==> src/rtl/io_putc_uart.sv <==
// rtl/io_putc_uart.sv - PUTC request FIFO feeding an 8N1 UART transmitter
package pkg_ram;
  localparam int RAM_BYTE_SIZE = 8;
endpackage

package pkg_io;
  typedef enum logic [1:0] {
    IO_NOP      = 2'd0,
    IO_PUTC_IMM = 2'd1,
    IO_PUTC_REG = 2'd2
  } op_t;
endpackage

module io_putc_uart #(
  parameter int CLK_FREQ   = 12_000_000,
  parameter int BAUD       = 115_200,
  parameter int FIFO_DEPTH = 4
) (
  input  logic                              clk,
  input  logic                              rst,
  input  logic                              io_valid,
  input  pkg_io::op_t                       io_op,
  input  logic [pkg_ram::RAM_BYTE_SIZE-1:0] io_char_imm,
  input  logic [pkg_ram::RAM_BYTE_SIZE-1:0] io_reg_data,
  output logic                              io_stall,
  output logic                              tx_busy,
  output logic                              uart_tx
);
  localparam int CLKS_PER_BIT = CLK_FREQ / BAUD;
  localparam int BW = (CLKS_PER_BIT > 1) ? $clog2(CLKS_PER_BIT) : 1;
  localparam int PW = (FIFO_DEPTH > 1) ? $clog2(FIFO_DEPTH) : 1;
  localparam int CW = $clog2(FIFO_DEPTH) + 1;
  localparam logic [BW-1:0] BAUD_LAST  = BW'(CLKS_PER_BIT - 1);
  localparam logic [CW-1:0] COUNT_FULL = CW'(FIFO_DEPTH);

  typedef enum logic [1:0] {IDLE, START, DATA, STOP} state_t;

  logic [7:0]    mem [FIFO_DEPTH];
  logic [PW-1:0] wr_ptr;
  logic [PW-1:0] rd_ptr;
  logic [CW-1:0] count;
  state_t        state;
  logic [BW-1:0] baud_cnt;
  logic [2:0]    bit_idx;
  logic [7:0]    shift;
  logic          req;
  logic          full;
  logic          push;
  logic          pop;
  logic [7:0]    char_sel;

  assign req      = io_valid && (io_op == pkg_io::IO_PUTC_IMM || io_op == pkg_io::IO_PUTC_REG);
  assign full     = (count == COUNT_FULL);
  assign io_stall = req && full;
  // Full is the registered count, so a same-cycle pop never admits a push.
  assign push     = req && !full;
  assign pop      = (state == IDLE) && (count != '0);
  assign char_sel = (io_op == pkg_io::IO_PUTC_REG) ? io_reg_data : io_char_imm;
  assign tx_busy  = (count != '0) || (state != IDLE);

  always_ff @(posedge clk) begin
    if (push) begin
      mem[wr_ptr] <= char_sel;
    end
  end

  always_ff @(posedge clk) begin
    if (rst) begin
      wr_ptr <= '0;
      rd_ptr <= '0;
      count  <= '0;
    end else begin
      if (push) begin
        wr_ptr <= wr_ptr + 1'b1;
      end
      if (pop) begin
        rd_ptr <= rd_ptr + 1'b1;
      end
      if (push && !pop) begin
        count <= count + 1'b1;
      end else if (pop && !push) begin
        count <= count - 1'b1;
      end
    end
  end

  // uart_tx is loaded with the level of the state being entered, keeping the line glitch-free.
  always_ff @(posedge clk) begin
    if (rst) begin
      state    <= IDLE;
      baud_cnt <= '0;
      bit_idx  <= '0;
      shift    <= '0;
      uart_tx  <= 1'b1;
    end else begin
      case (state)
        IDLE: begin
          uart_tx <= 1'b1;
          if (pop) begin
            shift    <= mem[rd_ptr];
            baud_cnt <= '0;
            state    <= START;
            uart_tx  <= 1'b0;
          end
        end
        START: begin
          if (baud_cnt == BAUD_LAST) begin
            baud_cnt <= '0;
            bit_idx  <= '0;
            state    <= DATA;
            uart_tx  <= shift[0];
          end else begin
            baud_cnt <= baud_cnt + 1'b1;
          end
        end
        DATA: begin
          if (baud_cnt == BAUD_LAST) begin
            baud_cnt <= '0;
            if (bit_idx == 3'd7) begin
              state   <= STOP;
              uart_tx <= 1'b1;
            end else begin
              shift   <= {1'b0, shift[7:1]};
              bit_idx <= bit_idx + 1'b1;
              uart_tx <= shift[1];
            end
          end else begin
            baud_cnt <= baud_cnt + 1'b1;
          end
        end
        STOP: begin
          uart_tx <= 1'b1;
          if (baud_cnt == BAUD_LAST) begin
            baud_cnt <= '0;
            state    <= IDLE;
          end else begin
            baud_cnt <= baud_cnt + 1'b1;
          end
        end
        default: begin
          state   <= IDLE;
          uart_tx <= 1'b1;
        end
      endcase
    end
  end
endmodule

==> config.mk <==
export PLATFORM = ihp-sg13g2
export DESIGN_NAME = io_putc_uart
export DESIGN_NICKNAME = d
export VERILOG_FILES = /design/src/rtl/io_putc_uart.sv
export SDC_FILE = /design/constraint.sdc
export NUM_CORES = 1
export LEC_CHECK = 0
export ABC_AREA = 1
export BUFFER_PORTS_ARGS = -buffer_cell sg13g2_buf_1
export CORE_ASPECT_RATIO = 1.1
export CORE_MARGIN = 20
export CORE_UTILIZATION = 30
export DETAILED_ROUTE_END_ITERATION = 16
export HOLD_SLACK_MARGIN = 0.08
export PLACE_DENSITY = 0.52
export SYNTH_ARGS = -nofsm -noshare
export SYNTH_HDL_FRONTEND = slang
export SYNTH_SLANG_ARGS = --single-unit
==> constraint.sdc <==
create_clock -name clk -period 1.8 [get_ports clk]
set_clock_uncertainty 0.2 [all_clocks]
set_input_delay 0.54 -clock clk [delete_from_list [all_inputs] [get_ports clk]]
set_output_delay 0.54 -clock clk [all_outputs]
set_load 0.02 [all_outputs]
==> ihp-sg13g2_excerpts/config.mk <==
# Some lines of ihp-sg13g2/config.mk
# The design's config.mk overrides what is set with ?=.
export DONT_USE_CELLS += \
sg13g2_lgcp_1 \
sg13g2_sighold \
sg13g2_slgcp_1 \
sg13g2_dfrbp_2
export IO_PLACER_V ?= Metal2
export IO_PLACER_H ?= Metal3
export CORE_MARGIN ?= 17.5
export PLACE_DENSITY ?= 0.65
export MIN_ROUTING_LAYER    ?= Metal2
export MAX_ROUTING_LAYER    ?= Metal5
==> ihp-sg13g2_excerpts/tech.lef <==
# Some lines of ihp-sg13g2/lef/sg13g2_tech.lef
LAYER Metal2
  TYPE ROUTING ;
  DIRECTION VERTICAL ;
  PITCH 0.48 ;
  WIDTH 0.20 ;
END Metal2
LAYER Metal3
  TYPE ROUTING ;
  DIRECTION HORIZONTAL ;
  PITCH 0.42 ;
  WIDTH 0.20 ;
END Metal3
LAYER Metal4
  TYPE ROUTING ;
  DIRECTION VERTICAL ;
  PITCH 0.48 ;
  WIDTH 0.20 ;
END Metal4
LAYER Metal5
  TYPE ROUTING ;
  DIRECTION HORIZONTAL ;
  PITCH 0.42 ;
  WIDTH 0.20 ;
END Metal5
# Some lines of ihp-sg13g2/lef/sg13g2_stdcell.lef
SITE CoreSite
  CLASS CORE ;
  SIZE 0.48 BY 3.78 ;
END CoreSite
==> ihp-sg13g2_excerpts/setRC.tcl <==
# Some lines of ihp-sg13g2/setRC.tcl
# Resistance in kohm and capacitance in pF, per um of wire. Final timing uses extracted values instead.
set_layer_rc -layer Metal2 -resistance 2.53519E-03 -capacitance 1.69121E-04
set_layer_rc -layer Metal3 -resistance 1.54329E-03 -capacitance 1.82832E-04
set_layer_rc -layer Metal4 -resistance 6.31424E-04 -capacitance 1.66454E-04
set_layer_rc -layer Metal5 -resistance 6.84051E-04 -capacitance 8.57431E-05
set_wire_rc -signal -resistance 2.07259E-03 -capacitance 1.73072E-04
set_wire_rc -clock -resistance 2.48603E-03 -capacitance 1.44812E-04
==> ihp-sg13g2_excerpts/cells.lib <==
/* Excerpt of the cell library that the flow read, with its values unchanged. It holds, for a
   selection of cell families, the type with the most instances after synthesis. It also covers part
   of the worst setup path after layout. Delay tables are given for some arcs of that path, cut to
   the rows and columns near its slews and loads. Of an arc's conditions, only those that set its
   delay on the path are kept. Further tables are examples, with their first few index points only.
   Everything else is left out. */
/* ihp-sg13g2/lib/sg13g2_stdcell_typ_1p20V_25C.lib */
library (sg13g2_stdcell_typ_1p20V_25C) {
  delay_model : table_lookup;
  capacitive_load_unit (1,pf);
  leakage_power_unit : "1pW";
  time_unit : "1ns";
  voltage_unit : "1V";
  nom_temperature : 25;
  nom_voltage : 1.2;
  operating_conditions (sg13g2_stdcell_typ_1p20V_25C) {
    process : 1;
    temperature : 25;
    voltage : 1.2;
  }
  power_lut_template (POWER_7x7ds1) {
    variable_1 : input_transition_time;
    variable_2 : total_output_net_capacitance;
  }
  lu_table_template (TIMING_DELAY_7x7ds1) {
    variable_1 : input_net_transition;
    variable_2 : total_output_net_capacitance;
  }
  power_lut_template (passive_POWER_7x1ds1) {
    variable_1 : input_transition_time;
  }
  cell (sg13g2_buf_1) {
    area : 7.2576;
    pin (X) {
      direction : "output";
      function : "A";
      timing () {
        related_pin : "A";
        timing_sense : positive_unate;
        timing_type : combinational;
        cell_rise (TIMING_DELAY_7x7ds1) {
          index_1 ("0.0186, 0.0966");
          index_2 ("0.001, 0.0234");
          values ( \
            "0.0497009, 0.115315", \
            "0.0829743, 0.149228" \
          );
        }
        cell_fall (TIMING_DELAY_7x7ds1) {
          index_1 ("0.0186, 0.0966");
          index_2 ("0.001, 0.0234");
          values ( \
            "0.0526983, 0.107891", \
            "0.0854813, 0.142136" \
          );
        }
      }
    }
    pin (A) {
      direction : "input";
      capacitance : 0.00226339;
      rise_capacitance : 0.00229273;
      fall_capacitance : 0.00223405;
    }
  }
  cell (sg13g2_dfrbpq_1) {
    area : 48.9888;
    cell_leakage_power : 510.516;
    pin (Q) {
      direction : "output";
      function : "IQ";
    }
    pin (CLK) {
      direction : "input";
      capacitance : 0.00276968;
      rise_capacitance : 0.00296935;
      fall_capacitance : 0.00253673;
      internal_power () {
        rise_power (passive_POWER_7x1ds1) {
          index_1 ("0.0186, 0.0966, 0.174");
          values ( \
            "0.0110468, 0.0106605, 0.0106869" \
          );
        }
      }
    }
    pin (D) {
      direction : "input";
      capacitance : 0.00141962;
      rise_capacitance : 0.00140953;
      fall_capacitance : 0.00142972;
    }
    pin (RESET_B) {
      direction : "input";
      capacitance : 0.00508666;
      rise_capacitance : 0.00509659;
      fall_capacitance : 0.00507838;
    }
    ff (IQ,IQN) {
      clear : "RESET_B'";
      clocked_on : "CLK";
      next_state : "D";
    }
  }
  cell (sg13g2_inv_1) {
    area : 5.4432;
    cell_leakage_power : 63.0032;
    pin (Y) {
      direction : "output";
      function : "!(A)";
    }
    pin (A) {
      direction : "input";
      capacitance : 0.00286745;
      rise_capacitance : 0.0029192;
      fall_capacitance : 0.00281571;
    }
  }
  cell (sg13g2_nand2_1) {
    area : 7.2576;
    cell_leakage_power : 81.2456;
    pin (Y) {
      direction : "output";
      function : "!(A*B)";
    }
    pin (A) {
      direction : "input";
      capacitance : 0.00288593;
      rise_capacitance : 0.00292764;
      fall_capacitance : 0.00284422;
    }
    pin (B) {
      direction : "input";
      capacitance : 0.00297812;
      rise_capacitance : 0.00309603;
      fall_capacitance : 0.0028602;
    }
  }
  cell (sg13g2_nor2b_1) {
    area : 9.072;
    pin (Y) {
      direction : "output";
      function : "!(A+!B_N)";
      timing () {
        related_pin : "A";
        timing_sense : negative_unate;
        timing_type : combinational;
        cell_rise (TIMING_DELAY_7x7ds1) {
          index_1 ("0.0186, 0.0966, 0.174");
          index_2 ("0.001, 0.0234, 0.039");
          values ( \
            "0.035322, 0.168088, 0.258256", \
            "0.0582541, 0.20336, 0.293643", \
            "0.0706163, 0.236802, 0.328509" \
          );
        }
      }
      timing () {
        related_pin : "B_N";
        timing_sense : positive_unate;
        timing_type : combinational;
        cell_rise (TIMING_DELAY_7x7ds1) {
          index_1 ("0.0186, 0.0966");
          index_2 ("0.001, 0.0234");
          values ( \
            "0.0718906, 0.203199", \
            "0.105429, 0.236985" \
          );
        }
      }
    }
    pin (A) {
      direction : "input";
      capacitance : 0.00292348;
      rise_capacitance : 0.00299738;
      fall_capacitance : 0.00284958;
    }
    pin (B_N) {
      direction : "input";
      capacitance : 0.00226593;
      rise_capacitance : 0.00229613;
      fall_capacitance : 0.00223574;
    }
  }
  cell (sg13g2_o21ai_1) {
    area : 9.072;
    cell_leakage_power : 126.64;
    pin (Y) {
      direction : "output";
      function : "!((A1+A2)*B1)";
      internal_power () {
        related_pin : "B1";
        rise_power (POWER_7x7ds1) {
          index_1 ("0.0186, 0.0966, 0.174");
          index_2 ("0.001, 0.0234");
          values ( \
            "0.00172614, 0.00224959", \
            "0.00156982, 0.00200902", \
            "0.00172095, 0.00186158" \
          );
        }
      }
    }
    pin (A1) {
      direction : "input";
      capacitance : 0.00337155;
      rise_capacitance : 0.00346418;
      fall_capacitance : 0.00327892;
    }
    pin (A2) {
      direction : "input";
      capacitance : 0.0033406;
      rise_capacitance : 0.00352754;
      fall_capacitance : 0.00315366;
    }
    pin (B1) {
      direction : "input";
      capacitance : 0.00320963;
      rise_capacitance : 0.00329962;
      fall_capacitance : 0.00311964;
    }
  }
  cell (sg13g2_xnor2_1) {
    area : 14.5152;
    pin (Y) {
      direction : "output";
      function : "!(A^B)";
      timing () {
        related_pin : "A";
        timing_sense : positive_unate;
        timing_type : combinational;
        when : "B";
        cell_fall (TIMING_DELAY_7x7ds1) {
          index_1 ("0.0186, 0.0966, 0.174");
          index_2 ("0.001, 0.0234, 0.039");
          values ( \
            "0.071193, 0.16795, 0.232227", \
            "0.106734, 0.203694, 0.26812", \
            "0.130174, 0.227612, 0.291968" \
          );
        }
      }
    }
    pin (A) {
      direction : "input";
      capacitance : 0.00562179;
      rise_capacitance : 0.00565498;
      fall_capacitance : 0.0055886;
    }
    pin (B) {
      direction : "input";
      capacitance : 0.00508831;
      rise_capacitance : 0.00510961;
      fall_capacitance : 0.00506701;
    }
  }
}
# Word-level counts from Yosys, hierarchy flattened
# Memories as Yosys holds them, arrays and structs flattened. A register that Yosys moved wholly into a read port is not among the register bits.
# Cells that the tools add are included.
word_totals:
  ramBits: 32
  n_memories: 1
  inputBits: 21
  out_inout_bits: 3
  regBits: 28
  elab_cells: 80
memory_table:
  columns: ["name", "depth", "width", "rd", "rd_clocked_by_memory_dff", "wr", "line_no", "source"]
  rows:
  - ["mem", 4, 8, 1, 1, 1, "38", "logic [7:0] mem [FIFO_DEPTH];"]
classes:
  mux: 29
  add_sub_neg: 6
  n_eq_ne: 14
  n_reduce_logical: 22
ops:
  columns: ["op", "count"]
  rows:
  - ["two-way mux 8 bit", 4]
  - ["one-hot mux 8 bit (2 select lines)", 1]
  - ["two-way mux 3 bit", 5]
  - ["two-way mux 2 bit", 7]
  - ["two-way mux 7 bit", 2]
  - ["one-hot mux 7 bit (2 select lines)", 1]
  - ["!= test 2 bit, second input constant", 6]
  - ["one-hot mux 2 bit (4 select lines)", 1]
  - ["AND reduction 4 bit", 2]
  - ["nonzero test 2 bit", 4]
  - ["adder 7 x 1 -> 7 bit, second input constant", 1]
  - ["equality test 7 bit, second input constant", 1]
  - ["adder 3 x 1 -> 3 bit, second input constant", 2]
  - ["equality test 2 bit, second input constant", 3]
  - ["equality test 3 bit, second input constant", 2]
  - ["logical AND 1 bit", 6]
  - ["two-way mux 1 bit", 6]
  - ["one-hot mux 3 bit (2 select lines)", 1]
  - ["AND reduction 5 bit", 1]
  - ["adder 2 x 1 -> 2 bit, second input constant", 2]
  - ["equality test 2 x 1 -> 1 bit, second input constant", 2]
  - ["one-hot mux 1 bit (4 select lines)", 1]
  - ["logical NOT 1 bit", 3]
  - ["nonzero test 3 bit", 1]
  - ["5 further kinds", 6]

# Longest topological paths before layout
logic_depth:
  word_depth: 8
  depth_mapped: 10
  ltp_nobuf: 9

# Least setup slack after synthesis
# Ideal clock, no wire load.
synth_path:
  kind: "input-to-output"
  startpoint: "input port io_op[1]"
  endpoint: "output port io_stall"
  arrival_ns: 0.936
  slack_ns: 0.124
  n_path_buf: 0
  path_stages: 3
  path_cell_list: "xnor2_1 > nor2b_1 > nor2b_1"
synth_via:
  elab_chain_cells: 4
  elab_cells_between_ends: 5
  classes_between: "2 x eq/ne; 3 x reduce/logical"
synth_lines:
  columns: ["item", "line_no", "source"]
  rows:
  - ["start: declaration", "22", "input pkg_io::op_t io_op,"]
  - ["equality test 2 x 1 -> 1 bit or equality test 2 bit (tied branches)", "52", "assign req = io_valid && (io_op == pkg_io::IO_PUTC_IMM || io_op == pkg_io::IO_PUTC_REG);"]
  - ["logical OR 1 bit (*)", "52", null]
  - ["logical AND 1 bit (*)", "52", null]
  - ["logical AND 1 bit (*)", "54", "assign io_stall = req && full;"]
  - ["end: declaration", "25", "output logic io_stall,"]
# Mark *: on every way between the ends. The rest lies on a longest branch, timed or not.

# Worst setup path after layout
layout_path:
  startpoint: "input port io_op[0]"
  endpoint: "output port io_stall"
# The elaborated chain is that of the path after synthesis.

# Use of the excerpt's cells after synthesis
synth_cells_by_type:
  columns: ["lib_cell", "count", "total_area_um2"]
  rows:
  - ["nand2_1", 74, 537.1]
  - ["o21ai_1", 64, 580.6]
  - ["dfrbpq_1", 62, 3037.3]
  - ["inv_1", 52, 283.0]
  - ["nor2b_1", 7, 63.5]
  - ["buf_1", 5, 36.3]
  - ["xnor2_1", 1, 14.5]
  - ["other types (18)", 136, 1271.9]
  - ["total", 401, 5824.2]

# Worst setup path after layout, arc by arc
# Extracted parasitics: loads include the wires, and delays are computed at the effective capacitance, not at the whole load.
layout_path_start:
  kind: "input-to-output"
  input_arrival_ns: 0.5400
layout_path_arcs:
  columns: ["lib_cell", "arc", "edge_in_out", "input_wire_delay_ns", "input_slew_ns", "load_cap_pF", "cell_delay_ns"]
  rows:
  - ["buf_1", "A->X", "fall->fall", 0.0000, 0.0001, 0.0097, 0.0662]
  - ["xnor2_1", "A->Y", "fall->fall", 0.0000, 0.0382, 0.0034, 0.0905]
  - ["nor2b_1", "A->Y", "fall->rise", 0.0000, 0.0425, 0.0061, 0.0732]
  - ["nor2b_1", "B_N->Y", "rise->rise", 0.0000, 0.0698, 0.0032, 0.1068]
  - ["buf_1", "A->X", "rise->rise", 0.0000, 0.0579, 0.0229, 0.1306]
layout_path_end:
  arrival_ns: 1.0078
  required_time_ns: 1.0600
  slack_ns: 0.0522

==> results.yml <==
detailed_routing:
  drc: 0
  dr.first_iter.drc_count: 78
  num_vias: 2664
  metal2_length_um: 5200
  wl_metal4_um: 107
  viasPerCell: 5.06
  drt_wl_total_um: 9610
  wl_per_cell_um: 18.3
  wl_metal3_um: 4310
  drtPass1Iterations: 4
  detail-route-antenna-nets: 0
power_and_ir_drop:
  p_int_w: 0.00404
  power.switching_w: 0.00129
  p_total_w: 0.00533
  seq_power_share_pct: 46.0
  sw_frac_of_total_pct: 24.2
  vdd_drop_max_mv: 6.24
  clkPwrFrac_pct: 34.5
  combPwrFrac_pct: 19.5
  p_per_area_mw_per_mm2: 725
  power.leakage_nw: 729
cts:
  cts-root-buf: "buf_8"
  cts_max_level: 4
  ctsHoldBuffers: 0
  cts.clk_slew.worst_paths_ps: 30
  cts_made_buffers: 17
  cts.sink_count: 62
  clk_latency_ps: 290
  cts_tree: "done"
  cts.path.max_buffers: 2
worst_setup_path:
  cp-end-kind: "primary output"
  worstPathRequired_ps: 1060
  r2r_slack_ps: 310
  crit_arrival_ps: 1010
  crit_type: "input pin to primary output"
  worst_setup_path_start_kind: "input pin"
  crit_slowest_cell: "buf_1"
  timing.rr.end: "shift[3]$_SDFFE_PP0P_"
  worstRegToRegCells: 9
  cp_max_fo: 2
  max_stage_delay_ps: 130
  r2r-start: "state[0]$_SDFFE_PP0P_"
  crit_path_cell_trace: "buf_1 > xnor2_1 > nor2b_1 > nor2b_1 > buf_1"
placement:
  place_hpwl_um: 7560
  place_ws_ps: -46.3
  place_congestion: 0.503
  port_buffers: 23
synth:
  synth_ff_type: "dfrbpq_1"
  synthTopCellsByCount: "nand2_1, o21ai_1, dfrbpq_1, inv_1, a21oi_1"
  syn_inst: 401
  ys_seq_elements: 62
  netlist_top_cells_area: "dfrbpq_1, o21ai_1, nand2_1"
  syn_area_per_cell_um2: 14.5
  ys_seq_area_share_pct: 52.1
  yosysTopAreaCellShare_pct: 52.1
  synth.distinct_cells: 25
  yosysMostFrequentCell: "nand2_1"
  yosysWarnings: 1
  netlist_area_mm2: 0.00582
  synth.largest_area_cell: "dfrbpq_1"
finish:
  n_fill_cell: 1208
  drive_gt1_share_pct: 8.37
  n_antenna_cell: 0
  area_delta_synth_final_pct: 26.0
  regArea_mm2: 0.00304
  multi_input_area_mm2: 0.00234
  fin_nets: 547
run_status:
  violations: "max-fanout violations"
  status: "complete, but fails checks"
floorplan:
  fp-row-count: 37
  num_tap_cells: 0
  core_area_mm2: 0.0185
  start_util_pct: 31.4
  io_pins: 24
  die-area_mm2: 0.0322
  die_x_um: 173
  die-height_um: 186
timing:
  finalCritPeriodShare_pct: 97.1
  hold_violations: 0
  min_period_ps: 1750
  rsz0062_at_grt: "false"
  tightest_slew_ps: 249
  slew_violations: 0
  setup_viol: 0
  layout_setup_ws_ps: 52.2
  timing.fmax_mhz: 572
  relSlewSlack_pct: 90.1
  drv_fanout: 1
global_route:
  grt_pass1_vias: 2734
  grt_max_degree: 17
  gr-usage-all-layers_pct: 4.35
  antenna_found_initial: 0
  grt_pass1_wl_um: 15500
  grt_overflow: 0
hold_path:
  worstHoldStart: "mem[1][1]$_DFFE_PP_"
  min_path_type: "flip-flop to flip-flop"
  holdPathStages: 2
  worstHoldEndpoint: "mem[1][1]$_DFFE_PP_"
run:
  cap_viol_max_count: 0
-- power groups by stage --
| stage | clock network [W] | registers (W) | logic, W |
|---|---|---|---|
| final | 0.00184 | 0.00245 | 0.00104 |
| after global routing | 0.00193 | 0.00248 | 0.00121 |
| after CTS | 0.00188 | 0.00245 | 0.00105 |
| after detailed placement | 0 | 0.00247 | 0.00103 |
| after global placement | 0 | 0.00246 | 0.00103 |
| after floorplan | 0 | 0.00243 | 0.000800 |
-- registers in the layout, summed over array words and instances (netlist names), named ones only --
register,cells
mem,32
shift,8
baud_cnt,7
bit_idx,3
count,3
rd_ptr,2
state,2
wr_ptr,2
uart_tx,1
-- layout make-up --
class / instances / area share (%)
tie: 62 / 6.13
timing repair buffer: 56 / 6.01
inverter: 55 / 4.20
sequential: 62 / 41.4
clock inverter: 2 / 0.148
clock buffer: 17 / 10.2
multi-input combinational: 272 / 31.9
-- how the worst max path moves through the flow --
| stage | startpoint | end | slack [ps] | cells past startpoint |
|---|---|---|---|---|
| after floorplan | io_op[1] | io_stall | 120 | 3 |
| after global placement | io_op[0] | mem[2][5]$_DFFE_PP_ | 4 | 8 |
| after detailed placement | io_op[0] | mem[2][5]$_DFFE_PP_ | -50 | 8 |
| after CTS | io_op[0] | io_stall | 40 | 5 |
| after global routing | io_op[0] | io_stall | 0.7 | 5 |
| final | io_op[0] | io_stall | 50 | 5 |
-- worst max-delay path, delay by kind of cell --
| kind | cells | cell delay [ps] |
|---|---|---|
| buffers and inverters | 2 | 200 |
| XOR/XNOR | 1 | 90 |
| AND/OR/NAND/NOR | 2 | 180 |
-- layout by cell type, fill, tap and decap left out --
master    count
buf_4         3
nor2_1       26
nor3_1       14
inv_2         2
and3_1        1
inv_4         1
xnor2_1       1
dfrbpq_1     61
a21oi_1      44
nor2b_2       1
inv_1        54
nor2b_1       7
buf_8         1
dfrbpq_2      1
nor2_2        5
o21ai_1      64
nand2b_1     13
xor2_1        1
nand3_1      13
nand4_1       2
tiehi        62
buf_1        46
nand2_1      73
buf_16       16
nand2_2       5
nor3_2        2
buf_2         7
-- what timing repair did --
item                       in CTS  in global routing
setup buffers                   1                  0
pin swaps                       1                  0
gates resized for setup         1                  2
setup endpoints to repair       1                  1
-- per-stage QoR --
stage | util [%] | hold slack, ps | TNS [ps] | instance area (µm²) | instances
after detailed placement | 35.4 | 84.7 | -358 | 6560 | 506
after global placement | 35.4 | 78.4 | 0 | 6560 | 506
after floorplan | - | 63.7 | 0 | 6270 | 462
after CTS | 39.6 | 92.4 | 0 | 7340 | 526
final | 39.6 | 87.7 | 0 | 7340 | 526
after global routing | 39.6 | 105 | 0 | 7340 | 526
-- routing by layer --
metal	track usage, %	part of all wire [%]	up-vias
Metal1	-	-	1538
Metal2	10.8	54	1106
Metal3	7.14	45	20
Metal4	0	1.1	0
Metal5	0	0	-
-- cell families after synthesis --
group	count (synthesis)	synth area share, %
flip-flops	62	52.1
AO/OA/AOI/OAI	108	16.8
AND/OR/NAND/NOR	162	22.8
XOR/XNOR	2	0.498
other	1	0.125
buffers and inverters	66	7.63
(Power assumes the default switching activity.)
